The PDK used here is ASAP7 with modified .lib files: the timing, capacitance and power values were changed, while the .lef, .gds and wire RC files are unchanged. All results below are for the modified .lib, and differ from what the original PDK gives.

<file path="src/rtl/cpuif_timeout_bridge.sv">
// cpuif_timeout_bridge: one-outstanding registered CPUIF stage with a bounded-latency timeout.
// An access that the register block never answers completes with an error response instead of hanging the bus.
module cpuif_timeout_bridge #(
    parameter int unsigned             ADDR_WIDTH     = 18,
    parameter int unsigned             DATA_WIDTH     = 32,
    parameter int unsigned             TIMEOUT_CYCLES = 256,
    parameter logic [DATA_WIDTH-1:0]   ERR_RDATA      = 32'hDEADBEEF
) (
    input  logic                  clk_i,
    input  logic                  rst_i,
    input  logic                  s_cpuif_req,
    input  logic                  s_cpuif_req_is_wr,
    input  logic [ADDR_WIDTH-1:0] s_cpuif_addr,
    input  logic [DATA_WIDTH-1:0] s_cpuif_wr_data,
    input  logic [DATA_WIDTH-1:0] s_cpuif_wr_biten,
    output logic                  s_cpuif_req_stall_wr,
    output logic                  s_cpuif_req_stall_rd,
    output logic                  s_cpuif_rd_ack,
    output logic                  s_cpuif_rd_err,
    output logic [DATA_WIDTH-1:0] s_cpuif_rd_data,
    output logic                  s_cpuif_wr_ack,
    output logic                  s_cpuif_wr_err,
    output logic                  m_cpuif_req,
    output logic                  m_cpuif_req_is_wr,
    output logic [ADDR_WIDTH-1:0] m_cpuif_addr,
    output logic [DATA_WIDTH-1:0] m_cpuif_wr_data,
    output logic [DATA_WIDTH-1:0] m_cpuif_wr_biten,
    input  logic                  m_cpuif_req_stall_wr,
    input  logic                  m_cpuif_req_stall_rd,
    input  logic                  m_cpuif_rd_ack,
    input  logic                  m_cpuif_rd_err,
    input  logic [DATA_WIDTH-1:0] m_cpuif_rd_data,
    input  logic                  m_cpuif_wr_ack,
    input  logic                  m_cpuif_wr_err,
    output logic                  timeout_o
);
    localparam int unsigned CW = TIMEOUT_CYCLES > 0 ? $clog2(TIMEOUT_CYCLES + 1) : 1;
    localparam logic [CW-1:0] LAST = CW'(TIMEOUT_CYCLES == 0 ? 0 : TIMEOUT_CYCLES - 1);

    typedef enum logic [1:0] {IDLE, ISSUE, WAIT, RESP} state_t;

    state_t                state_q;
    logic [CW-1:0]         cnt_q;
    logic                  is_wr_q;
    logic [ADDR_WIDTH-1:0] addr_q;
    logic [DATA_WIDTH-1:0] wdata_q;
    logic [DATA_WIDTH-1:0] biten_q;
    logic                  m_req_q;
    logic                  stall_q;
    logic                  rd_ack_q;
    logic                  rd_err_q;
    logic                  wr_ack_q;
    logic                  wr_err_q;
    logic [DATA_WIDTH-1:0] rdata_q;
    logic                  timeout_q;

    logic sel_stall;
    logic sel_ack;
    logic sel_err;
    logic hit;
    logic expire;

    assign sel_stall = is_wr_q ? m_cpuif_req_stall_wr : m_cpuif_req_stall_rd;
    assign sel_ack   = is_wr_q ? m_cpuif_wr_ack : m_cpuif_rd_ack;
    assign sel_err   = is_wr_q ? m_cpuif_wr_err : m_cpuif_rd_err;
    // A stalled request has not been taken yet, so an ack seen alongside the stall cannot belong to it.
    assign hit       = sel_ack && (state_q == WAIT || !sel_stall);
    assign expire    = (TIMEOUT_CYCLES != 0) && (cnt_q == LAST);

    always_ff @(posedge clk_i) begin
        if (rst_i) begin
            state_q   <= IDLE;
            cnt_q     <= '0;
            is_wr_q   <= 1'b0;
            addr_q    <= '0;
            wdata_q   <= '0;
            biten_q   <= '0;
            m_req_q   <= 1'b0;
            stall_q   <= 1'b0;
            rd_ack_q  <= 1'b0;
            rd_err_q  <= 1'b0;
            wr_ack_q  <= 1'b0;
            wr_err_q  <= 1'b0;
            rdata_q   <= '0;
            timeout_q <= 1'b0;
        end else begin
            rd_ack_q  <= 1'b0;
            rd_err_q  <= 1'b0;
            wr_ack_q  <= 1'b0;
            wr_err_q  <= 1'b0;
            rdata_q   <= '0;
            timeout_q <= 1'b0;
            case (state_q)
                IDLE, RESP: begin
                    if (s_cpuif_req) begin
                        state_q <= ISSUE;
                        cnt_q   <= '0;
                        is_wr_q <= s_cpuif_req_is_wr;
                        addr_q  <= s_cpuif_addr;
                        wdata_q <= s_cpuif_wr_data;
                        biten_q <= s_cpuif_wr_biten;
                        m_req_q <= 1'b1;
                        stall_q <= 1'b1;
                    end else begin
                        state_q <= IDLE;
                    end
                end
                default: begin
                    cnt_q <= cnt_q + 1'b1;
                    if (hit || expire) begin
                        state_q   <= RESP;
                        m_req_q   <= 1'b0;
                        stall_q   <= 1'b0;
                        rd_ack_q  <= !is_wr_q;
                        wr_ack_q  <= is_wr_q;
                        rd_err_q  <= !is_wr_q && (hit ? sel_err : 1'b1);
                        wr_err_q  <= is_wr_q && (hit ? sel_err : 1'b1);
                        rdata_q   <= is_wr_q ? '0 : (hit ? m_cpuif_rd_data : ERR_RDATA);
                        timeout_q <= !hit;
                    end else if (state_q == ISSUE && !sel_stall) begin
                        state_q <= WAIT;
                        m_req_q <= 1'b0;
                    end
                end
            endcase
        end
    end

    assign s_cpuif_req_stall_wr = stall_q;
    assign s_cpuif_req_stall_rd = stall_q;
    assign s_cpuif_rd_ack       = rd_ack_q;
    assign s_cpuif_rd_err       = rd_err_q;
    assign s_cpuif_rd_data      = rdata_q;
    assign s_cpuif_wr_ack       = wr_ack_q;
    assign s_cpuif_wr_err       = wr_err_q;
    assign m_cpuif_req          = m_req_q;
    assign m_cpuif_req_is_wr    = is_wr_q;
    assign m_cpuif_addr         = addr_q;
    assign m_cpuif_wr_data      = wdata_q;
    assign m_cpuif_wr_biten     = biten_q;
    assign timeout_o            = timeout_q;
endmodule
</file>
<file path="config.mk">
export PLATFORM = asap7
export DESIGN_NAME = cpuif_timeout_bridge
export DESIGN_NICKNAME = d
export VERILOG_FILES = /design/src/rtl/cpuif_timeout_bridge.sv
export SDC_FILE = /design/constraint.sdc
export NUM_CORES = 1
export LEC_CHECK = 0
export BC_NLDM_LIB_FILES = /design/modified/asap7sc7p5t_AO_RVT_FF_nldm_211120.lib /design/modified/asap7sc7p5t_INVBUF_RVT_FF_nldm_220122.lib /design/modified/asap7sc7p5t_OA_RVT_FF_nldm_211120.lib /design/modified/asap7sc7p5t_SIMPLE_RVT_FF_nldm_211120.lib /design/modified/asap7sc7p5t_SEQ_RVT_FF_nldm_220123.lib
export BUFFER_PORTS_ARGS = -buffer_cell BUFx2_ASAP7_75t_R
export CAP_MARGIN = 20
export CORE_MARGIN = 0.75
export CORE_UTILIZATION = 30
export CORNER = BC
export CTS_BUF_LIST = BUFx8_ASAP7_75t_R
export DETAILED_ROUTE_END_ITERATION = 7
export HOLD_SLACK_MARGIN = 10.0
export SYNTH_ARGS = -nofsm -noshare
export SYNTH_HDL_FRONTEND = slang
export SYNTH_SLANG_ARGS = --single-unit
</file>
<file path="constraint.sdc">
# times in ps, capacitances in fF
create_clock -name clk_i -period 200 [get_ports clk_i]
set_clock_uncertainty 15 [all_clocks]
set_input_delay 40 -clock clk_i [delete_from_list [all_inputs] [get_ports clk_i]]
set_output_delay 40 -clock clk_i [all_outputs]
set_load 5 [all_outputs]
</file>
<file path="asap7_excerpts/config.mk">
# From asap7/config.mk (excerpt)
# The design's config.mk overrides what is set with ?=.
export DONT_USE_CELLS          = *x1p*_ASAP7* *xp*_ASAP7*
export DONT_USE_CELLS          += SDF* ICG*
export MIN_ROUTING_LAYER       ?= M2
export MIN_CLK_ROUTING_LAYER   ?= M4
export MAX_ROUTING_LAYER       ?= M7
</file>
<file path="asap7_excerpts/tech.lef">
# From asap7/lef/asap7_tech_1x_201209.lef (excerpt)
LAYER M2
  TYPE ROUTING ;
  DIRECTION HORIZONTAL ;
  WIDTH 0.018 ;
  PITCH 0.045 0.036 ;
END M2
LAYER M3
  TYPE ROUTING ;
  DIRECTION VERTICAL ;
  PITCH 0.036 ;
  WIDTH 0.018 ;
END M3
LAYER M4
  TYPE ROUTING ;
  DIRECTION HORIZONTAL ;
  PITCH 0.048 ;
  WIDTH 0.024 ;
END M4
LAYER M5
  TYPE ROUTING ;
  DIRECTION VERTICAL ;
  PITCH 0.048 ;
  WIDTH 0.024 ;
END M5
LAYER M6
  TYPE ROUTING ;
  DIRECTION HORIZONTAL ;
  PITCH 0.064 ;
  WIDTH 0.032 ;
END M6
LAYER M7
  TYPE ROUTING ;
  DIRECTION VERTICAL ;
  PITCH 0.064 ;
  WIDTH 0.032 ;
  TYPE ROUTING ;
  DIRECTION VERTICAL ;
END M7
# From asap7/lef/asap7sc7p5t_28_R_1x_220121a.lef (excerpt)
SITE asap7sc7p5t
  CLASS CORE ;
  SIZE 0.054 BY 0.270 ;
END asap7sc7p5t
</file>
<file path="asap7_excerpts/setRC.tcl">
# From asap7/setRC.tcl (excerpt)
# kohm/um and fF/um, for estimates until the routed wires are extracted.
set_layer_rc -layer M2 -resistance 4.62311E-02 -capacitance 1.84542E-01
set_layer_rc -layer M3 -resistance 3.63251E-02 -capacitance 1.53955E-01
set_layer_rc -layer M4 -resistance 2.03083E-02 -capacitance 1.89434E-01
set_layer_rc -layer M5 -resistance 1.93005E-02 -capacitance 1.71593E-01
set_layer_rc -layer M6 -resistance 1.18619E-02 -capacitance 1.76146E-01
set_layer_rc -layer M7 -resistance 1.25311E-02 -capacitance 1.47030E-01
set_wire_rc -signal -resistance 3.23151E-02 -capacitance 1.73323E-01
set_wire_rc -clock -resistance 5.13971E-02 -capacitance 1.44549E-01
</file>
<file path="asap7_excerpts/modified/cells.lib">
/* Modified .lib (not the original ASAP7 values) */
/* An excerpt, not the whole library; the values are the modified ones that the flow read. Cells:
   for some kinds of gate, the type with the most total area after synthesis of run 1. It also
   covers part of the worst setup path after layout of run 1. Delay tables are given for some arcs
   of that path, cut to the rows and columns near its slews and loads. Of an arc's conditions, only
   those that set its delay on the path are kept. Further tables are examples, with their first few
   index points only. All files have the units and conditions of the first. Other cells, attributes
   and tables are omitted. */
/* /design/modified/asap7sc7p5t_AO_RVT_FF_nldm_211120.lib (modified) */
library (asap7sc7p5t_AO_RVT_FF_nldm_211120) {
  delay_model : table_lookup;
  capacitive_load_unit (1,ff);
  leakage_power_unit : "1pW";
  time_unit : "1ps";
  voltage_unit : "1V";
  nom_voltage : 0.77;
  lu_table_template (delay_template_7x7_x1) {
    variable_1 : input_net_transition;
    variable_2 : total_output_net_capacitance;
  }
  cell (AO21x1_ASAP7_75t_R) {
    area : 0.08748;
    leakage_power () {
      value : 144.347;
    }
    pin (Y) {
      direction : output;
      function : "(A1 * A2) + (B)";
      timing () {
        related_pin : "A2";
        timing_sense : positive_unate;
        timing_type : combinational;
        cell_fall (delay_template_7x7_x1) {
          index_1 ("40, 80");
          index_2 ("0.72, 1.44");
          values ( \
            "17.7831, 19.6777", \
            "22.2658, 24.2484" \
          );
        }
      }
    }
    pin (A1) {
      direction : input;
      capacitance : 0.626208;
    }
    pin (A2) {
      direction : input;
      capacitance : 0.640515;
    }
    pin (B) {
      direction : input;
      capacitance : 0.640808;
    }
  }
}
/* /design/modified/asap7sc7p5t_INVBUF_RVT_FF_nldm_220122.lib (modified) */
library (asap7sc7p5t_INVBUF_RVT_FF_nldm_211120) {
  lu_table_template (delay_template_7x7_x1) {
    variable_1 : input_net_transition;
    variable_2 : total_output_net_capacitance;
  }
  power_lut_template (power_template_7x7_x1) {
    variable_1 : input_transition_time;
    variable_2 : total_output_net_capacitance;
  }
  cell (BUFx2_ASAP7_75t_R) {
    area : 0.0729;
    leakage_power () {
      value : 200.921;
    }
    pin (Y) {
      direction : output;
      function : "A";
      internal_power () {
        related_pin : "A";
        rise_power (power_template_7x7_x1) {
          index_1 ("5, 10");
          index_2 ("1.44, 2.88");
          values ( \
            "0.144196, 0.150777", \
            "0.13988, 0.14561" \
          );
        }
      }
    }
    pin (A) {
      direction : input;
      capacitance : 0.421241;
    }
  }
  cell (BUFx3_ASAP7_75t_R) {
    area : 0.08748;
    pin (Y) {
      direction : output;
      function : "A";
      timing () {
        related_pin : "A";
        timing_sense : positive_unate;
        timing_type : combinational;
        cell_fall (delay_template_7x7_x1) {
          index_1 ("5, 10, 20, 40");
          index_2 ("11.52, 23.04, 46.08");
          values ( \
            "19.5958, 27.9459, 44.411", \
            "21.0772, 29.4399, 45.9124", \
            "23.9277, 32.2837, 48.7388", \
            "28.4608, 36.8565, 53.3203" \
          );
        }
      }
    }
    pin (A) {
      direction : input;
      capacitance : 0.506264;
    }
  }
  cell (INVx1_ASAP7_75t_R) {
    area : 0.04374;
    leakage_power () {
      value : 88.3899;
    }
    pin (Y) {
      direction : output;
      function : "!A";
      timing () {
        related_pin : "A";
        timing_sense : negative_unate;
        timing_type : combinational;
        cell_rise (delay_template_7x7_x1) {
          index_1 ("5, 10, 20");
          index_2 ("0.72, 1.44");
          values ( \
            "4.32437, 5.96865", \
            "5.55498, 7.36882", \
            "7.29653, 9.70586" \
          );
        }
      }
    }
    pin (A) {
      direction : input;
      capacitance : 0.574321;
    }
  }
}
/* /design/modified/asap7sc7p5t_OA_RVT_FF_nldm_211120.lib (modified) */
library (asap7sc7p5t_OA_RVT_FF_nldm_211120) {
  lu_table_template (delay_template_7x7_x1) {
    variable_1 : input_net_transition;
    variable_2 : total_output_net_capacitance;
  }
  power_lut_template (power_template_7x7_x1) {
    variable_1 : input_transition_time;
    variable_2 : total_output_net_capacitance;
  }
  cell (OA211x2_ASAP7_75t_R) {
    area : 0.11664;
    leakage_power () {
      value : 308.735;
    }
    pin (Y) {
      direction : output;
      function : "(A1 * B * C) + (A2 * B * C)";
      timing () {
        related_pin : "B";
        timing_sense : positive_unate;
        timing_type : combinational;
        when : "(A1 * A2 * C)";
        cell_fall (delay_template_7x7_x1) {
          index_1 ("5, 10");
          index_2 ("1.44, 2.88");
          values ( \
            "26.8494, 29.8723", \
            "28.5122, 31.5316" \
          );
        }
      }
      internal_power () {
        related_pin : "C";
        when : "(!A1 * A2 * B)";
        rise_power (power_template_7x7_x1) {
          index_1 ("5, 10, 20");
          index_2 ("1.44, 2.88");
          values ( \
            "0.193497, 0.198555", \
            "0.191702, 0.19659", \
            "0.189475, 0.193604" \
          );
        }
      }
    }
    pin (A1) {
      direction : input;
      capacitance : 0.432933;
    }
    pin (A2) {
      direction : input;
      capacitance : 0.456335;
    }
    pin (B) {
      direction : input;
      capacitance : 0.349614;
    }
    pin (C) {
      direction : input;
      capacitance : 0.357809;
    }
  }
}
/* /design/modified/asap7sc7p5t_SIMPLE_RVT_FF_nldm_211120.lib (modified) */
library (asap7sc7p5t_SIMPLE_RVT_FF_nldm_250407) {
  lu_table_template (delay_template_7x7) {
    variable_1 : input_net_transition;
    variable_2 : total_output_net_capacitance;
  }
  cell (AND2x2_ASAP7_75t_R) {
    area : 0.08748;
    cell_leakage_power : 157.19;
    leakage_power () {
      value : 157.19;
    }
    pin (Y) {
      direction : output;
      function : "(A * B)";
      timing () {
        related_pin : "A";
        timing_sense : positive_unate;
        timing_type : combinational;
        cell_rise (delay_template_7x7) {
          index_1 ("5, 10, 20");
          index_2 ("1.44, 2.88");
          values ( \
            "13.1938, 15.453", \
            "14.0745, 16.3315", \
            "15.6461, 17.9151" \
          );
        }
      }
    }
    pin (A) {
      direction : input;
      capacitance : 0.554216;
    }
    pin (B) {
      direction : input;
      capacitance : 0.565471;
    }
  }
  cell (NAND2x1_ASAP7_75t_R) {
    area : 0.08748;
    cell_leakage_power : 96.3901;
    leakage_power () {
      value : 96.3901;
    }
    pin (Y) {
      direction : output;
      function : "(!A) + (!B)";
      timing () {
        related_pin : "A";
        timing_sense : negative_unate;
        timing_type : combinational;
        cell_rise (delay_template_7x7) {
          index_1 ("5, 10");
          index_2 ("0.72, 1.44, 2.88");
          values ( \
            "7.98759, 10.0499, 14.0588", \
            "9.6758, 11.7504, 15.7866" \
          );
        }
      }
    }
    pin (A) {
      direction : input;
      capacitance : 1.02503;
    }
    pin (B) {
      direction : input;
      capacitance : 1.02652;
    }
  }
  cell (NOR3x1_ASAP7_75t_R) {
    area : 0.16038;
    cell_leakage_power : 88.2458;
    leakage_power () {
      value : 88.2458;
    }
    pin (Y) {
      direction : output;
      function : "(!A * !B * !C)";
      timing () {
        related_pin : "A";
        timing_sense : negative_unate;
        timing_type : combinational;
        cell_rise (delay_template_7x7) {
          index_1 ("5, 10, 20");
          index_2 ("0.72, 1.44, 2.88");
          values ( \
            "6.15615, 8.05024, 11.6915", \
            "7.40646, 9.32592, 12.9775", \
            "8.9861, 11.5128, 15.7003" \
          );
        }
      }
    }
    pin (A) {
      direction : input;
      capacitance : 1.39217;
    }
    pin (B) {
      direction : input;
      capacitance : 1.3546;
    }
    pin (C) {
      direction : input;
      capacitance : 1.31648;
    }
  }
  cell (OR3x1_ASAP7_75t_R) {
    area : 0.08748;
    cell_leakage_power : 139.789;
    leakage_power () {
      value : 139.789;
    }
    pin (Y) {
      direction : output;
      function : "(A) + (B) + (C)";
      timing () {
        related_pin : "A";
        timing_sense : positive_unate;
        timing_type : combinational;
        cell_rise (delay_template_7x7) {
          index_1 ("5, 10");
          index_2 ("0.72, 1.44");
          values ( \
            "9.18669, 11.1008", \
            "10.4808, 12.3974" \
          );
        }
      }
    }
    pin (A) {
      direction : input;
      capacitance : 0.627547;
    }
    pin (B) {
      direction : input;
      capacitance : 0.58866;
    }
    pin (C) {
      direction : input;
      capacitance : 0.620417;
    }
  }
  cell (XNOR2x1_ASAP7_75t_R) {
    area : 0.17496;
    cell_leakage_power : 297.881;
    leakage_power () {
      value : 297.881;
    }
    pin (Y) {
      direction : output;
      function : "(A * B) + (!A * !B)";
    }
    pin (A) {
      direction : input;
      capacitance : 1.2441;
    }
    pin (B) {
      direction : input;
      capacitance : 1.25744;
    }
  }
  cell (XNOR2x2_ASAP7_75t_R) {
    area : 0.16038;
    pin (Y) {
      direction : output;
      function : "(A * B) + (!A * !B)";
      timing () {
        related_pin : "A";
        timing_sense : negative_unate;
        timing_type : combinational;
        when : "!B";
        cell_fall (delay_template_7x7) {
          index_1 ("20, 40, 80");
          index_2 ("2.88, 5.76, 11.52");
          values ( \
            "32.3387, 36.798, 44.5339", \
            "35.7424, 40.1934, 47.9407", \
            "40.41, 44.8743, 52.6135" \
          );
        }
      }
    }
    pin (A) {
      direction : input;
      capacitance : 0.800858;
    }
    pin (B) {
      direction : input;
      capacitance : 0.750612;
    }
  }
}
/* /design/modified/asap7sc7p5t_SEQ_RVT_FF_nldm_220123.lib (modified) */
library (asap7sc7p5t_SEQ_RVT_FF_nldm_220123) {
  lu_table_template (delay_template_7x7) {
    variable_1 : input_net_transition;
    variable_2 : total_output_net_capacitance;
  }
  power_lut_template (passive_power_template_7x1) {
    variable_1 : input_transition_time;
  }
  cell (DFFHQNx1_ASAP7_75t_R) {
    area : 0.2916;
    leakage_power () {
      value : 189.879;
    }
    pin (QN) {
      direction : output;
      function : "IQN";
      timing () {
        related_pin : "CLK";
        timing_sense : non_unate;
        timing_type : rising_edge;
        cell_rise (delay_template_7x7) {
          index_1 ("5, 10, 20");
          index_2 ("0.72, 1.44");
          values ( \
            "39.4932, 43.3909", \
            "41.3335, 45.1846", \
            "44.3333, 48.2332" \
          );
        }
      }
    }
    pin (CLK) {
      direction : input;
      capacitance : 0.422828;
      internal_power () {
        when : "(!D * !QN)";
        fall_power (passive_power_template_7x1) {
          index_1 ("5, 10, 20");
          values ( \
            "0.649645, 0.644401, 0.639734" \
          );
        }
      }
    }
    pin (D) {
      direction : input;
      capacitance : 0.503293;
    }
    ff (IQN,IQNN) {
      clocked_on : "CLK";
      next_state : "!D";
    }
  }
}
</file>
The following results are with the modified .lib, not the original.
; ---- After elaboration in Yosys (flattened, before gate mapping)
; Cells that the tools add are included.
[totals]
ramBits = 0
out_inout_bits = 123
latchBits = 0
register_bits = 133
input_bits = 124
mem_count = 0
elab_cells = 59
romBits = 0
[classes]
n_lt_le_gt_ge = 0
n_addsub = 1
n_mux = 17
eq_ne = 5
n_bitwise = 2
shifts = 0
reduce_logical = 19
n_div = 0
mul = 0
[op_table]
columns = cell, count
row1 = $mux 32, 1
row2 = $mux 9, 2
row3 = $mux 1, 11
row4 = $add 9x1->9 const B, 1
row5 = $eq 9x8->1 const B, 1
row6 = $mux 2, 3
row7 = $reduce_and 2->1, 3
row8 = $reduce_or 6->1, 1
row9 = $reduce_or 5->1, 1
row10 = $eq 2x2->1 const B, 2
row11 = $logic_and 1x1->1, 4
row12 = $reduce_or 4->1, 1
row13 = $logic_not 1->1, 3
row14 = $reduce_bool 3->1, 1
row15 = $eq 2x1->1 const B, 1
row16 = $logic_not 2->1, 1
row17 = $logic_or 1x1->1, 2
row18 = $ne 2x2->1 const B, 1
row19 = $not 1->1, 2
row20 = $reduce_bool 2->1, 1
row21 = $reduce_or 2->1, 1

; ---- Depth between registers and ports, before layout
; Gate-level depths: netlist of run 1.
[logic_depth]
depth_word = 7
depth_mapped = 8
ltp_nobuf = 5

; ---- Least setup slack after synthesis of run 1
; No wires, ideal clock.
[synth_timing]
path_kind = register -> register
from = register cnt_q[2]
to = register rdata_q[10], in the netlist s_cpuif_rd_data[10]
synth_period_minus_slack_ps = 204.4
path_stages_with_launch = 8
required_time_ps = 167.4
arrival_ps = 171.8
path_buffers = 2
setup_time_ps = 17.6
setup_slack_ps = -4.4
path_cell_list = DFFHQNx1 OR4x1 NOR2x2 AND2x4 OA211x2 BUFx6f BUFx6f OA21x2
[synth_via]
elab_chain_len = 4
[synth_lines]
columns = element, line
row1 = start: declaration, 43  ; logic [CW-1:0] cnt_q;
row2 = start signal: assignment, 109  ; cnt_q <= cnt_q + 1'b1;
row3 = $eq 9x8->1, 68  ; assign expire = (TIMEOUT_CYCLES != 0) && (cnt_q == LAST);
row4 = $logic_or 1x1->1, 110  ; if (hit || expire) begin
row5 = $not 1->1 (no line), n/a
row6 = $reduce_or 5->1 (no line), n/a
row7 = end signal: assignment, 118  ; rdata_q <= is_wr_q ? '0 : (hit ? m_cpuif_rd_data : ERR_RDATA);
row8 = end: declaration, 54  ; logic [DATA_WIDTH-1:0] rdata_q;
; Every way passes these cells.
; A chain may end at the register's enable or synchronous reset.

; ---- Final worst setup path of run 1
[layout_timing]
from = register state_q[1]
to = register biten_q[12], in the netlist m_cpuif_wr_biten[12]
[layout_via]
elab_chain_len = 3
word_cells_on_any_way = 4
cone_classes = eq/ne: 1 / reduce/logical: 3
[layout_lines]
columns = element, line
row1 = start: declaration, 42  ; state_t state_q;
row2 = start signal: assignment, 72  ; state_q <= IDLE;
row3 = start signal: assignment, 96  ; state_q <= ISSUE;
row4 = start signal: assignment, 105  ; state_q <= IDLE;
row5 = $eq 2x2->1 or $logic_not 2->1 (tied branches), 93  ; case (state_q)
row6 = $reduce_or 2->1 *, 93
row7 = $reduce_and 2->1 (no line) *, n/a
row8 = end signal: assignment, 101  ; biten_q <= s_cpuif_wr_biten;
row9 = end: declaration, 47  ; logic [DATA_WIDTH-1:0] biten_q;
; Mark *: on every way between the ends. The rest lies on a longest branch, timed or not.

; ---- Cells and area after synthesis of run 1, for the excerpt's cell types
[synth_cells_by_type]
columns = cell_type, count, area_um2
row1 = DFFHQNx1, 133, 38.783
row2 = OA211x2, 88, 10.264
row3 = BUFx2, 125, 9.112
row4 = AO21x1, 91, 7.961
row5 = INVx1, 129, 5.642
row6 = AND2x2, 13, 1.137
row7 = OR3x1, 7, 0.612
row8 = NAND2x1, 6, 0.525
row9 = BUFx3, 4, 0.350
row10 = XNOR2x1, 1, 0.175
row11 = NOR3x1, 1, 0.160
row12 = types not in the excerpt (16), 63, 7.203
row13 = total, 661, 81.925

; ---- Slew, load and delay along the final worst setup path of run 1
; Extracted parasitics: loads include the wires, and delays are computed at the effective capacitance, not at the whole load.
[layout_launch]
path_kind = register -> register
launch_clk_at_ps = 39.7
[layout_path_arcs]
columns = cell_type, pins, edges, wire_delay_in_ps, input_slew_ps, fanout, load_cap_fF, arc_delay_ps, t_out_ps
row1 = DFFHQNx1, CLK->QN, rise->rise, 0.0, 11.1, 2, 1.44, 45.5, 85.2
row2 = XNOR2x2, A->Y, rise->fall, 0.1, 20.2, 4, 4.37, 34.6, 119.9
row3 = BUFx3, A->Y, fall->fall, 0.2, 17.3, 48, 40.60, 38.5, 158.6
row4 = AO21x1, A2->Y, fall->fall, 9.7, 77.7, 1, 0.44, 21.2, 189.5
row5 = OA211x2, B->Y, fall->fall, 0.0, 6.3, 1, 0.69, 25.7, 215.3
[layout_capture]
arrival_ps = 215.3
required_time_ps = 221.7
setup_slack_ps = 6.4

The following results are with the modified .lib, not the original.
==> results of run 1 <==
[worst max-delay path, stage by stage, from the launching register on]
cell	delay, ps
DFFHQNx1	45
XNOR2x2	35
BUFx3	39
AO21x1	21
OA211x2	26
[timing repair]
action                                 CTS  global route
hold buffers                           157             0
resized for setup                        0             0
endpoints found under the hold margin  125             0
[power by group]
| part | internal [uW] | switching [uW] |
|---|---|---|
| combinational | 333 | 479 |
| sequential | 1050 | 28.5 |
| clock | 298 | 378 |
[final cells by class]
class | instances | area share
clock buffers | 18 | 0.0281
clock inverters | 14 | 0.0129
inverters | 129 | 0.0503
multi-input cells | 266 | 0.244
flip-flops and latches | 133 | 0.346
well taps | 120 | 0.0312
repair buffers | 432 | 0.288
[cell usage after synthesis (all sizes together)]
library cell and instances:
OR2 4, NAND3 1, OA21 30, AO21 91, OA31 1, XOR2 1
INV 129, AND4 2, BUF 133, AND3 3, AND2 14, XNOR2 1
OAI21 2, OR4 3, NOR2 2, OR3 7, NOR3 1, AOI21 7
DFFHQN 133, OA211 88, NAND2 6, AOI211 2
[per-layer routing]
layer  global-route usage  vias up  part of all wire
M1                      -     2702                 -
M2                  0.147     3441              0.36
M3                  0.149      392              0.49
M4                 0.0342      167             0.087
M5                 0.0306        0             0.065
M6                      0        0                 0
M7                      0        -                 0
[stage by stage]
step           worst slack, ps   util  total power, uW
2_1_floorplan            -4.27      -             1760
3_3_place_gp              2.43  0.360             1870
3_5_place_dp              3.36  0.360             1870
4_1_cts                   8.07  0.421             2590
5_1_grt                   1.44  0.421             2660
6_report                  6.43  0.421             2570
[kinds of logic after synthesis]
| logic type | synth area share |
|---|---|
| XOR/XNOR | 0.00409 |
| AO/OA/AOI/OAI | 0.280 |
| flip-flops | 0.473 |
| AND/OR/NAND/NOR | 0.0500 |
| buffers and inverters | 0.193 |
[worst paths after layout]
check | start | slack (ps) | to | cells past startpoint
worst max-delay path | state_q[1]$_SDFFE_PP0P_ | 6 | m_cpuif_wr_biten[12]$_SDFFE_PP0P_ | 4
worst min-delay path | s_cpuif_wr_biten[2] | 13 | m_cpuif_wr_biten[2]$_SDFFE_PP0P_ | 3
worst max register to register | state_q[1]$_SDFFE_PP0P_ | 6 | m_cpuif_wr_biten[12]$_SDFFE_PP0P_ | 4
worst min register to register | s_cpuif_req_stall_rd$_SDFFE_PP0P_ | 31 | s_cpuif_req_stall_rd$_SDFFE_PP0P_ | 1
[sequential cells by signal, indices dropped and copies added, names as in the netlist, 2 cells and up]
name	flops
m_cpuif_wr_data	32
state_q	2
m_cpuif_addr	18
m_cpuif_wr_biten	32
cnt_q	9
s_cpuif_rd_data	32
==> results.md, run 1 <==
* Routed WL at 1950 um
* Total number of vias at 6702
* Ys Warns at 1
* N_diodes at 0
* Max_slew headroom at 0.720
* Die height at 18.0 um
* Top post-synthesis cells by area: DFFHQNx1, OA211x2, BUFx2
* CTS Sinks at 133
* Total length of routed M4 wires at 169 um
* Critical Path RT at 222 ps
* Dpl hpwl at 1330 um
* Fin. Hold Viols at 0
* DRT antenna net count at 0
* Clock transition at the registers of the reported paths at 11 ps
* WP data arrival at 215 ps
* Syn-to-layout area delta at 37.0%
* Leakage Power at 0.135 uW
* All-Layer GR Usage at 0.0734
* Setup Crit Path Kind: reg -> reg
* Port Buffers at 246
* Die Area at 325 um^2
* Vias per cell at 6.03
* Worst slew pin tran at 89.4 ps
* Fillers at 1275
* Post-Layout Inst Area at 112 um^2
* CTS root buf: BUFx8
* Post-synthesis cell type count at 27
* Area of the multi-input gates at 27.4 um^2
* DR pass1 iterations at 2
* I/O Pins at 247
* RSZ-0062 raised after global routing: no
* Final count of pins violating max slew at 0
* Final setup vio count at 0
* Maximum vdd drop at 6.28 mV
* Hold_ws at 12.8 ps
* First-pass GRT wire length at 3070 um
* M2 WL at 702 um
* Total grt overflow at 0
* Nets at 1103
* Max-Cap Viols at 0
* Most common cell after layout, fill and taps aside: BUFx2
* Worst-skew pair later-pin latency at 40 ps
* Largest net degree at the start of global routing at 67
* Share of layout cells above drive strength 1 at 0.610
* Synth Instances at 661
* Initial Utilization at 0.307
* Post-Syn Nets at 785
* Peak Freq at 5170 MHz
* Synth top area share at 0.473
* Area leader, netlist: DFFHQNx1
* Crit. End Element: flop
* Syn_area_per_cell at 0.124 um^2
* Post-Layout Cell Count at 1112
* DIE WIDTH at 18.0 um
* Synthesized cell area at 81.9 um^2
* Core area at 267 um^2
* PwrDens at 22900 nW/um^2
* Commonest cells after routing, fill and taps aside: BUFx2, DFFHQNx1, INVx1
* Post-route setup TNS at 0 ps
* Vias in the first global route at 6587
* # DRC at 0
* Post-CTS setup buffer count at 0
* Worst min path class: in -> reg
* Area after DPL at 96.2 um^2
* Site Rows at 60
* CTS buffer count at 17
* Register area share after synthesis at 0.473
* CP Launch Type: flop
* RePlAce Congestion at 0.541
* DR WL/cell at 1.75 um
* Register Area at 38.8 um^2
* CTS Buffer Depth at 2
* Placed cells at 923
* H-Tree Depth at 4
* Status: completed
* Crit share post-route at 0.968
* Worst Path Max Fanout at 48
* TritonCTS clock tree: done
* M3 wire length at 946 um
* Flops & latches, synth at 133
* Period minus WS final at 194 ps
* Iteration-0 DRC Markers at 144
(Power assumes the default switching activity.)
==> inputs of run 2 (changes only) <==
--- a/config.mk
+++ b/config.mk
@@ -11,7 +11,6 @@
 export CORE_MARGIN = 0.75
 export CORE_UTILIZATION = 30
 export CORNER = BC
-export CTS_BUF_LIST = BUFx8_ASAP7_75t_R
 export DETAILED_ROUTE_END_ITERATION = 7
 export HOLD_SLACK_MARGIN = 10.0
 export SYNTH_ARGS = -nofsm -noshare
--- a/constraint.sdc
+++ b/constraint.sdc
@@ -3,4 +3,4 @@
 set_clock_uncertainty 15 [all_clocks]
 set_input_delay 40 -clock clk_i [delete_from_list [all_inputs] [get_ports clk_i]]
 set_output_delay 40 -clock clk_i [all_outputs]
-set_load 5 [all_outputs]
+set_load 1 [all_outputs]
The following results are with the modified .lib, not the original.
==> results.md, run 2 (synthesis results as in run 1) <==
* Setup slack, reg-to-reg at -7 ps (was 6 ps)
* M2 WL at 719 um (was 702 um)
* Total number of vias at 7155 (was 6702)
* Post-Layout Cell Count at 1235 (was 1112)
* R2R Path End: m_cpuif_wr_data[15]$_SDFFE_PP0P_ (was m_cpuif_wr_biten[12]$_SDFFE_PP0P_)
* PwrDens at 20600 nW/um^2 (was 22900 nW/um^2)
* Clock transition at the registers of the reported paths at 11 ps (about the same)
* GR M3 Demand/Resource at 0.152 (was 0.149)
* CP Launch Type: flop (unchanged)
* Critical Path Source: state_q[1]$_SDFFE_PP0P_ (unchanged)
* Die Area at 325 um^2 (unchanged)
* CTS Sinks at 133 (unchanged)
* Grt M4 use at 0.0347 (was 0.0342)
* Hold path cells at 4 (was 3)
* Vias in the first global route at 6803 (was 6587)
* CP Cell Sequence: XNOR2x2, BUFx4, AO21x1, OA211x2 (was XNOR2x2, BUFx3, AO21x1, OA211x2)
* Die height at 18.0 um (unchanged)
* Slowest stage delay, CP at 45 ps (about the same)
* Crit path max-delay family: compound AO/OA/AOI/OAI gates (unchanged)
* I/O Pins at 247 (unchanged)
* Share of layout cells above drive strength 1 at 0.653 (was 0.610)
* CP bufs+invs at 1 (unchanged)
* Iteration-0 DRC Markers at 116 (was 144)
* Final count of pins violating max slew at 0 (unchanged)
* TritonCTS clock tree: done (unchanged)
* # DRC at 0 (unchanged)
* Final setup vio count at 26 (was 0)
* Commonest cells after routing, fill and taps aside: BUFx2, DFFHQNx1, INVx1 (unchanged)
* Setup Crit Path Kind: reg -> reg (unchanged)
* Failing checks: negative setup slack
* H-Tree Depth at 4 (unchanged)
* Crit share post-route at 1.04 (was 0.968)
* Total length of routed M4 wires at 174 um (was 169 um)
* CTS root buf: BUFx4 (was BUFx8)
* Site Rows at 60 (unchanged)
* DR WL/cell at 1.66 um (was 1.75 um)
* N_diodes at 0 (unchanged)
* Gr busiest metal: M3 (unchanged)
* Total grt overflow at 0 (unchanged)
* Placed cells at 923 (unchanged)
* DRT antenna net count at 0 (unchanged)
* Worst min path class: in -> reg (unchanged)
* Area after DPL at 96.2 um^2 (unchanged)
* Peak Freq at 4830 MHz (was 5170 MHz)
* Initial Utilization at 0.307 (unchanged)
* CTS Buffer Depth at 2 (unchanged)
* Nets at 1226 (was 1103)
* Leakage Power at 0.152 uW (was 0.135 uW)
* Post-Layout Inst Area at 122 um^2 (was 112 um^2)
* CTS buffer count at 17 (unchanged)
* Utilization after layout at 0.456 (was 0.421)
* Vias per cell at 5.79 (was 6.03)
* Dpl hpwl at 1330 um (unchanged)
* Most common cell after layout, fill and taps aside: BUFx2 (unchanged)
* RePlAce Congestion at 0.541 (unchanged)
* Fin. Hold Viols at 0 (unchanged)
* Core area at 267 um^2 (unchanged)
* Period minus WS final at 207 ps (was 194 ps)
* M3 wire length at 1020 um (was 946 um)
* First-pass GRT wire length at 3150 um (was 3070 um)
* Routed WL at 2050 um (was 1950 um)
* DR pass1 iterations at 3 (was 2)
* Syn-to-layout area delta at 48.6% (was 37.0%)
* Fin worst setup slack at -7.07 ps (was 6.43 ps)
* Maximum vdd drop at 6.14 mV (was 6.28 mV)
* Largest net degree at the start of global routing at 67 (unchanged)
* Status: finished with violations (was completed)
* Critical path's slowest cell: DFFHQNx1 (unchanged)
* Reg2Reg Launch Point: state_q[1]$_SDFFE_PP0P_ (unchanged)
* M2 usage at 0.147 (about the same)
* Worst slew pin tran at 106 ps (was 89.4 ps)
* HP Start: s_cpuif_wr_data[21] (was s_cpuif_wr_biten[2])
* Post-route setup TNS at -112 ps (was 0 ps)
* R2R depth at 4 (unchanged)
* Max_slew headroom at 0.667 (was 0.720)
* WP data arrival at 237 ps (was 215 ps)
* Worst-skew pair later-pin latency at 50 ps (was 40 ps)
* All-Layer GR Usage at 0.0754 (was 0.0734)
* Port Buffers at 246 (unchanged)
* Crit. End Element: flop (unchanged)
* Critical Path RT at 230 ps (was 222 ps)
* Hold endpoint: m_cpuif_wr_data[21]$_SDFFE_PP0P_ (was m_cpuif_wr_biten[2]$_SDFFE_PP0P_)
* DIE WIDTH at 18.0 um (unchanged)
* Max-Cap Viols at 0 (unchanged)
* Power Total at 2510 uW (was 2570 uW)
* Worst Path Max Fanout at 48 (unchanged)
run 2: cell count changes in the layout (fill, tap and decap cells not counted):
cell and change:
BUFx2 +115, BUFx8 -18, BUFx10 +16, BUFx3 +6
BUFx4 +2, AND2x2 -1, AND2x4 +1, BUFx4f +1
BUFx6f +1
run 2: how the worst max path moves through the flow:
stage	endpoint	slack, ps	depth (start not counted)
floorplan	s_cpuif_rd_data[10]$_SDFF_PP0_	-4	7
global placement	m_cpuif_addr[14]$_SDFFE_PP0P_	2	4
detailed placement	m_cpuif_addr[13]$_SDFFE_PP0P_	3	4
CTS	s_cpuif_rd_data[1]$_SDFF_PP0_	2	7
global route	m_cpuif_wr_data[15]$_SDFFE_PP0P_	-10	4
finish	m_cpuif_wr_data[15]$_SDFFE_PP0P_	-7	4
run 2: per-layer routing:
layer,vias to the layer above,part of all wire
M1,2948,-
M2,3617,0.35
M3,420,0.50
M4,170,0.085
M5,0,0.068
M6,0,0
M7,-,0
run 2: tightest hold or removal path: cells and delay by family:
| kind | cells | cell delay (ps) |
|---|---|---|
| buffers and inverters | 3 | 31 |
| AO/OA/AOI/OAI | 1 | 21 |
run 2: power by group:
part / internal (uW) / total [uW] / switching (uW)
Clock: 345 / 737 / 391
Sequential: 1050 / 1080 / 28.7
Combinational: 357 / 693 / 336
Total: 1750 / 2510 / 756
run 2: metrics by stage:
stage	worst slack, ps	hold slack, ps
2_1_floorplan	-4.27	25.1
3_3_place_gp	2.43	31.0
3_5_place_dp	3.36	30.2
4_1_cts	2.33	-8.59
5_1_grt	-9.56	10.2
6_report	-7.07	13.8
run 2: final cells by class:
type / count / area (um^2)
repair buffers: 555 / 41.5
fillers: 1289 / 145
flip-flops and latches: 133 / 38.8
inverters: 129 / 5.64
well taps: 120 / 3.50
clock inverters: 14 / 1.44
clock buffers: 18 / 3.48
multi-input cells: 266 / 27.4
run 2: repair_timing:
item | 4_1_cts | 5_1_grt
hold buffers | 192 | 80
endpoints found under the setup margin | 0 | 26
gates resized for setup | 0 | 2
endpoints found under the hold margin | 127 | 49
setup buffers | 0 | 8
==> inputs of run 3 (changes only) <==
--- a/config.mk
+++ b/config.mk
@@ -13,6 +13,7 @@
 export CORNER = BC
 export DETAILED_ROUTE_END_ITERATION = 7
 export HOLD_SLACK_MARGIN = 10.0
+export SETUP_SLACK_MARGIN = 20.0
 export SYNTH_ARGS = -nofsm -noshare
 export SYNTH_HDL_FRONTEND = slang
 export SYNTH_SLANG_ARGS = --single-unit
==> constraint.sdc (replaced) <==
# times in ps, capacitances in fF
create_clock -name clk_i -period 190 [get_ports clk_i]
set_clock_uncertainty 15 [all_clocks]
set_input_delay 38 -clock clk_i [delete_from_list [all_inputs] [get_ports clk_i]]
set_output_delay 38 -clock clk_i [all_outputs]
set_load 1 [all_outputs]
The following results are with the modified .lib, not the original.
==> results.md, run 3 (synthesis results as in run 1) <==
* # DRC at 0 (unchanged)
* Die Area at 325 um^2 (unchanged)
* R2R Path End: m_cpuif_wr_biten[19]$_SDFFE_PP0P_ (was m_cpuif_wr_data[15]$_SDFFE_PP0P_)
* Vias in the first global route at 6884 (was 6803)
* R2R depth at 5 (was 4)
* Fillers at 1130 (was 1289)
* I/O Pins at 247 (unchanged)
* Commonest cells after routing, fill and taps aside: BUFx2, BUFx3, DFFHQNx1 (was BUFx2, DFFHQNx1, INVx1)
* DIE WIDTH at 18.0 um (unchanged)
* Place WS at 1.28 ps (was 3.36 ps)
* Core area at 267 um^2 (unchanged)
* Dpl hpwl at 1260 um (was 1330 um)
* TritonCTS clock tree: done (unchanged)
* Largest net degree at the start of global routing at 89 (was 67)
* PwrDens at 20600 nW/um^2 (about the same)
* M3 wire length at 1230 um (was 1020 um)
* Hold path cells at 4 (unchanged)
* DRT antenna net count at 0 (unchanged)
* H-Tree Depth at 4 (unchanged)
* Iteration-0 DRC Markers at 208 (was 116)
* CTS Buffer Depth at 2 (unchanged)
* Hold endpoint: m_cpuif_wr_biten[8]$_SDFFE_PP0P_ (was m_cpuif_wr_data[21]$_SDFFE_PP0P_)
* Crit share post-route at 0.970 (was 1.04)
* Final count of pins violating max slew at 0 (unchanged)
* Reg2Reg Launch Point: state_q[1]$_SDFFE_PP0P_ (unchanged)
* DR WL/cell at 1.71 um (was 1.66 um)
* Share of layout cells above drive strength 1 at 0.703 (was 0.653)
* First-pass GRT wire length at 3100 um (was 3150 um)
* Max-Cap Viols at 0 (unchanged)
* Status: completed (was finished with violations)
* CP Launch Type: flop (unchanged)
* Worst-skew pair later-pin latency at 50 ps (about the same)
* Worst slew pin tran at 74.6 ps (was 106 ps)
* Utilization after layout at 0.526 (was 0.456)
* CTS root buf: BUFx4 (unchanged)
* Most common cell after layout, fill and taps aside: BUFx2 (unchanged)
* Vias per cell at 5.73 (was 5.79)
* Max_slew headroom at 0.767 (was 0.667)
* Period minus WS final at 184 ps (was 207 ps)
* HP Start: s_cpuif_wr_biten[8] (was s_cpuif_wr_data[21])
* Maximum vdd drop at 6.44 mV (was 6.14 mV)
* N_diodes at 0 (unchanged)
* Total length of routed M4 wires at 223 um (was 174 um)
* Die height at 18.0 um (unchanged)
* Fin worst setup slack at 5.73 ps (was -7.07 ps)
* Setup slack, reg-to-reg at 6 ps (was -7 ps)
* Crit. End Element: flop (unchanged)
* RSZ-0062 raised after global routing: yes
* CTS buffer count at 17 (unchanged)
* Initial Utilization at 0.307 (unchanged)
* Final setup vio count at 0 (was 26)
* Post-route setup TNS at 0 ps (was -112 ps)
* Peak Freq at 5430 MHz (was 4830 MHz)
* DR pass1 iterations at 3 (unchanged)
* Syn-to-layout area delta at 71.3% (was 48.6%)
* Worst Path Max Fanout at 46 (was 48)
* CTS Sinks at 133 (unchanged)
* Fin. Hold Viols at 0 (unchanged)
* Nets at 1399 (was 1226)
* Routed WL at 2400 um (was 2050 um)
* Leakage Power at 0.188 uW (was 0.152 uW)
* Total number of vias at 8072 (was 7155)
* Critical Path RT at 222 ps (was 230 ps)
* Port Buffers at 246 (unchanged)
* Setup Crit Path Kind: reg -> reg (unchanged)
* Total grt overflow at 0 (unchanged)
* Worst min path class: in -> reg (unchanged)
* Hold_ws at 12.5 ps (was 13.8 ps)
* Site Rows at 60 (unchanged)
* Clock transition at the registers of the reported paths at 10 ps (was 11 ps)
* RePlAce Congestion at 0.524 (was 0.541)
* All-Layer GR Usage at 0.0735 (was 0.0754)
* M2 WL at 820 um (was 719 um)
* WP data arrival at 216 ps (was 237 ps)
==> run 3: changes by cell type in the layout (fill, tap and decap cells not counted), sizes merged <==
cell	change
BUF	+173
CKINVDC	+3
INV	-3
==> run 3: cell type report <==
type / instances / area [um^2] / share of cell area
clock inverter: 14 / 2.25 / 0.0160
inverter: 129 / 5.66 / 0.0403
timing repair buffer: 728 / 58.4 / 0.416
sequential: 133 / 38.8 / 0.276
multi-input combinational: 266 / 28.3 / 0.201
clock buffer: 18 / 3.48 / 0.0248
tap: 120 / 3.50 / 0.0249
==> run 3: critical path: stages, from the launching register on <==
cell	delay, ps
DFFHQNx1	45
XNOR2x2	32
BUFx6f	14
BUFx12f	13
AO21x1	19
OA211x2	26
==> run 3: layer usage <==
metal,GRT usage,vias up,share of wire
M7,0,-,0
M6,0,0,0
M5,0.0324,0,0.054
M4,0.0318,167,0.093
M3,0.147,532,0.51
M2,0.150,4079,0.34
M1,-,3294,-
==> run 3: per-stage QoR <==
| stage | total power [uW] | instances | instance area, um^2 |
|---|---|---|---|
| finish | 2890 | 1408 | 140 |
| CTS | 2740 | 1182 | 121 |
| global route | 2980 | 1408 | 140 |
| global placement | 1820 | 932 | 98.0 |
| floorplan | 1720 | 661 | 83.9 |
| detailed placement | 1820 | 932 | 98.0 |
==> run 3: report_power, final <==
| group | total (uW) | switching [uW] | internal, uW |
|---|---|---|---|
| combinational | 937 | 414 | 523 |
| sequential | 1140 | 30.2 | 1110 |
| clock | 812 | 440 | 372 |
==> run 3: worst max-delay path by stage <==
stage | start | end | slack [ps] | cells after the start
3_3_place_gp | state_q[0]$_SDFFE_PP0P_ | m_cpuif_wr_biten[24]$_SDFFE_PP0P_ | -0.5 | 5
3_5_place_dp | state_q[0]$_SDFFE_PP0P_ | m_cpuif_req$_SDFFE_PP0P_ | 1 | 5
6_report | state_q[1]$_SDFFE_PP0P_ | m_cpuif_wr_biten[19]$_SDFFE_PP0P_ | 6 | 5
5_1_grt | state_q[0]$_SDFFE_PP0P_ | m_cpuif_req$_SDFFE_PP0P_ | 4 | 5
2_1_floorplan | cnt_q[2]$_SDFFE_PP0P_ | s_cpuif_rd_data[10]$_SDFF_PP0_ | -14 | 7
4_1_cts | cnt_q[0]$_SDFFE_PP0P_ | cnt_q[7]$_SDFFE_PP0P_ | 8 | 6
==> run 3: repair_timing <==
item / in CTS / in global routing
gates resized for setup: 26 / 71
setup endpoints to repair: 127 / 198
endpoints found under the hold margin: 128 / 126
cloned: 4 / 4
pin swaps: 10 / 17
hold buffers: 198 / 161
setup buffers: 16 / 61
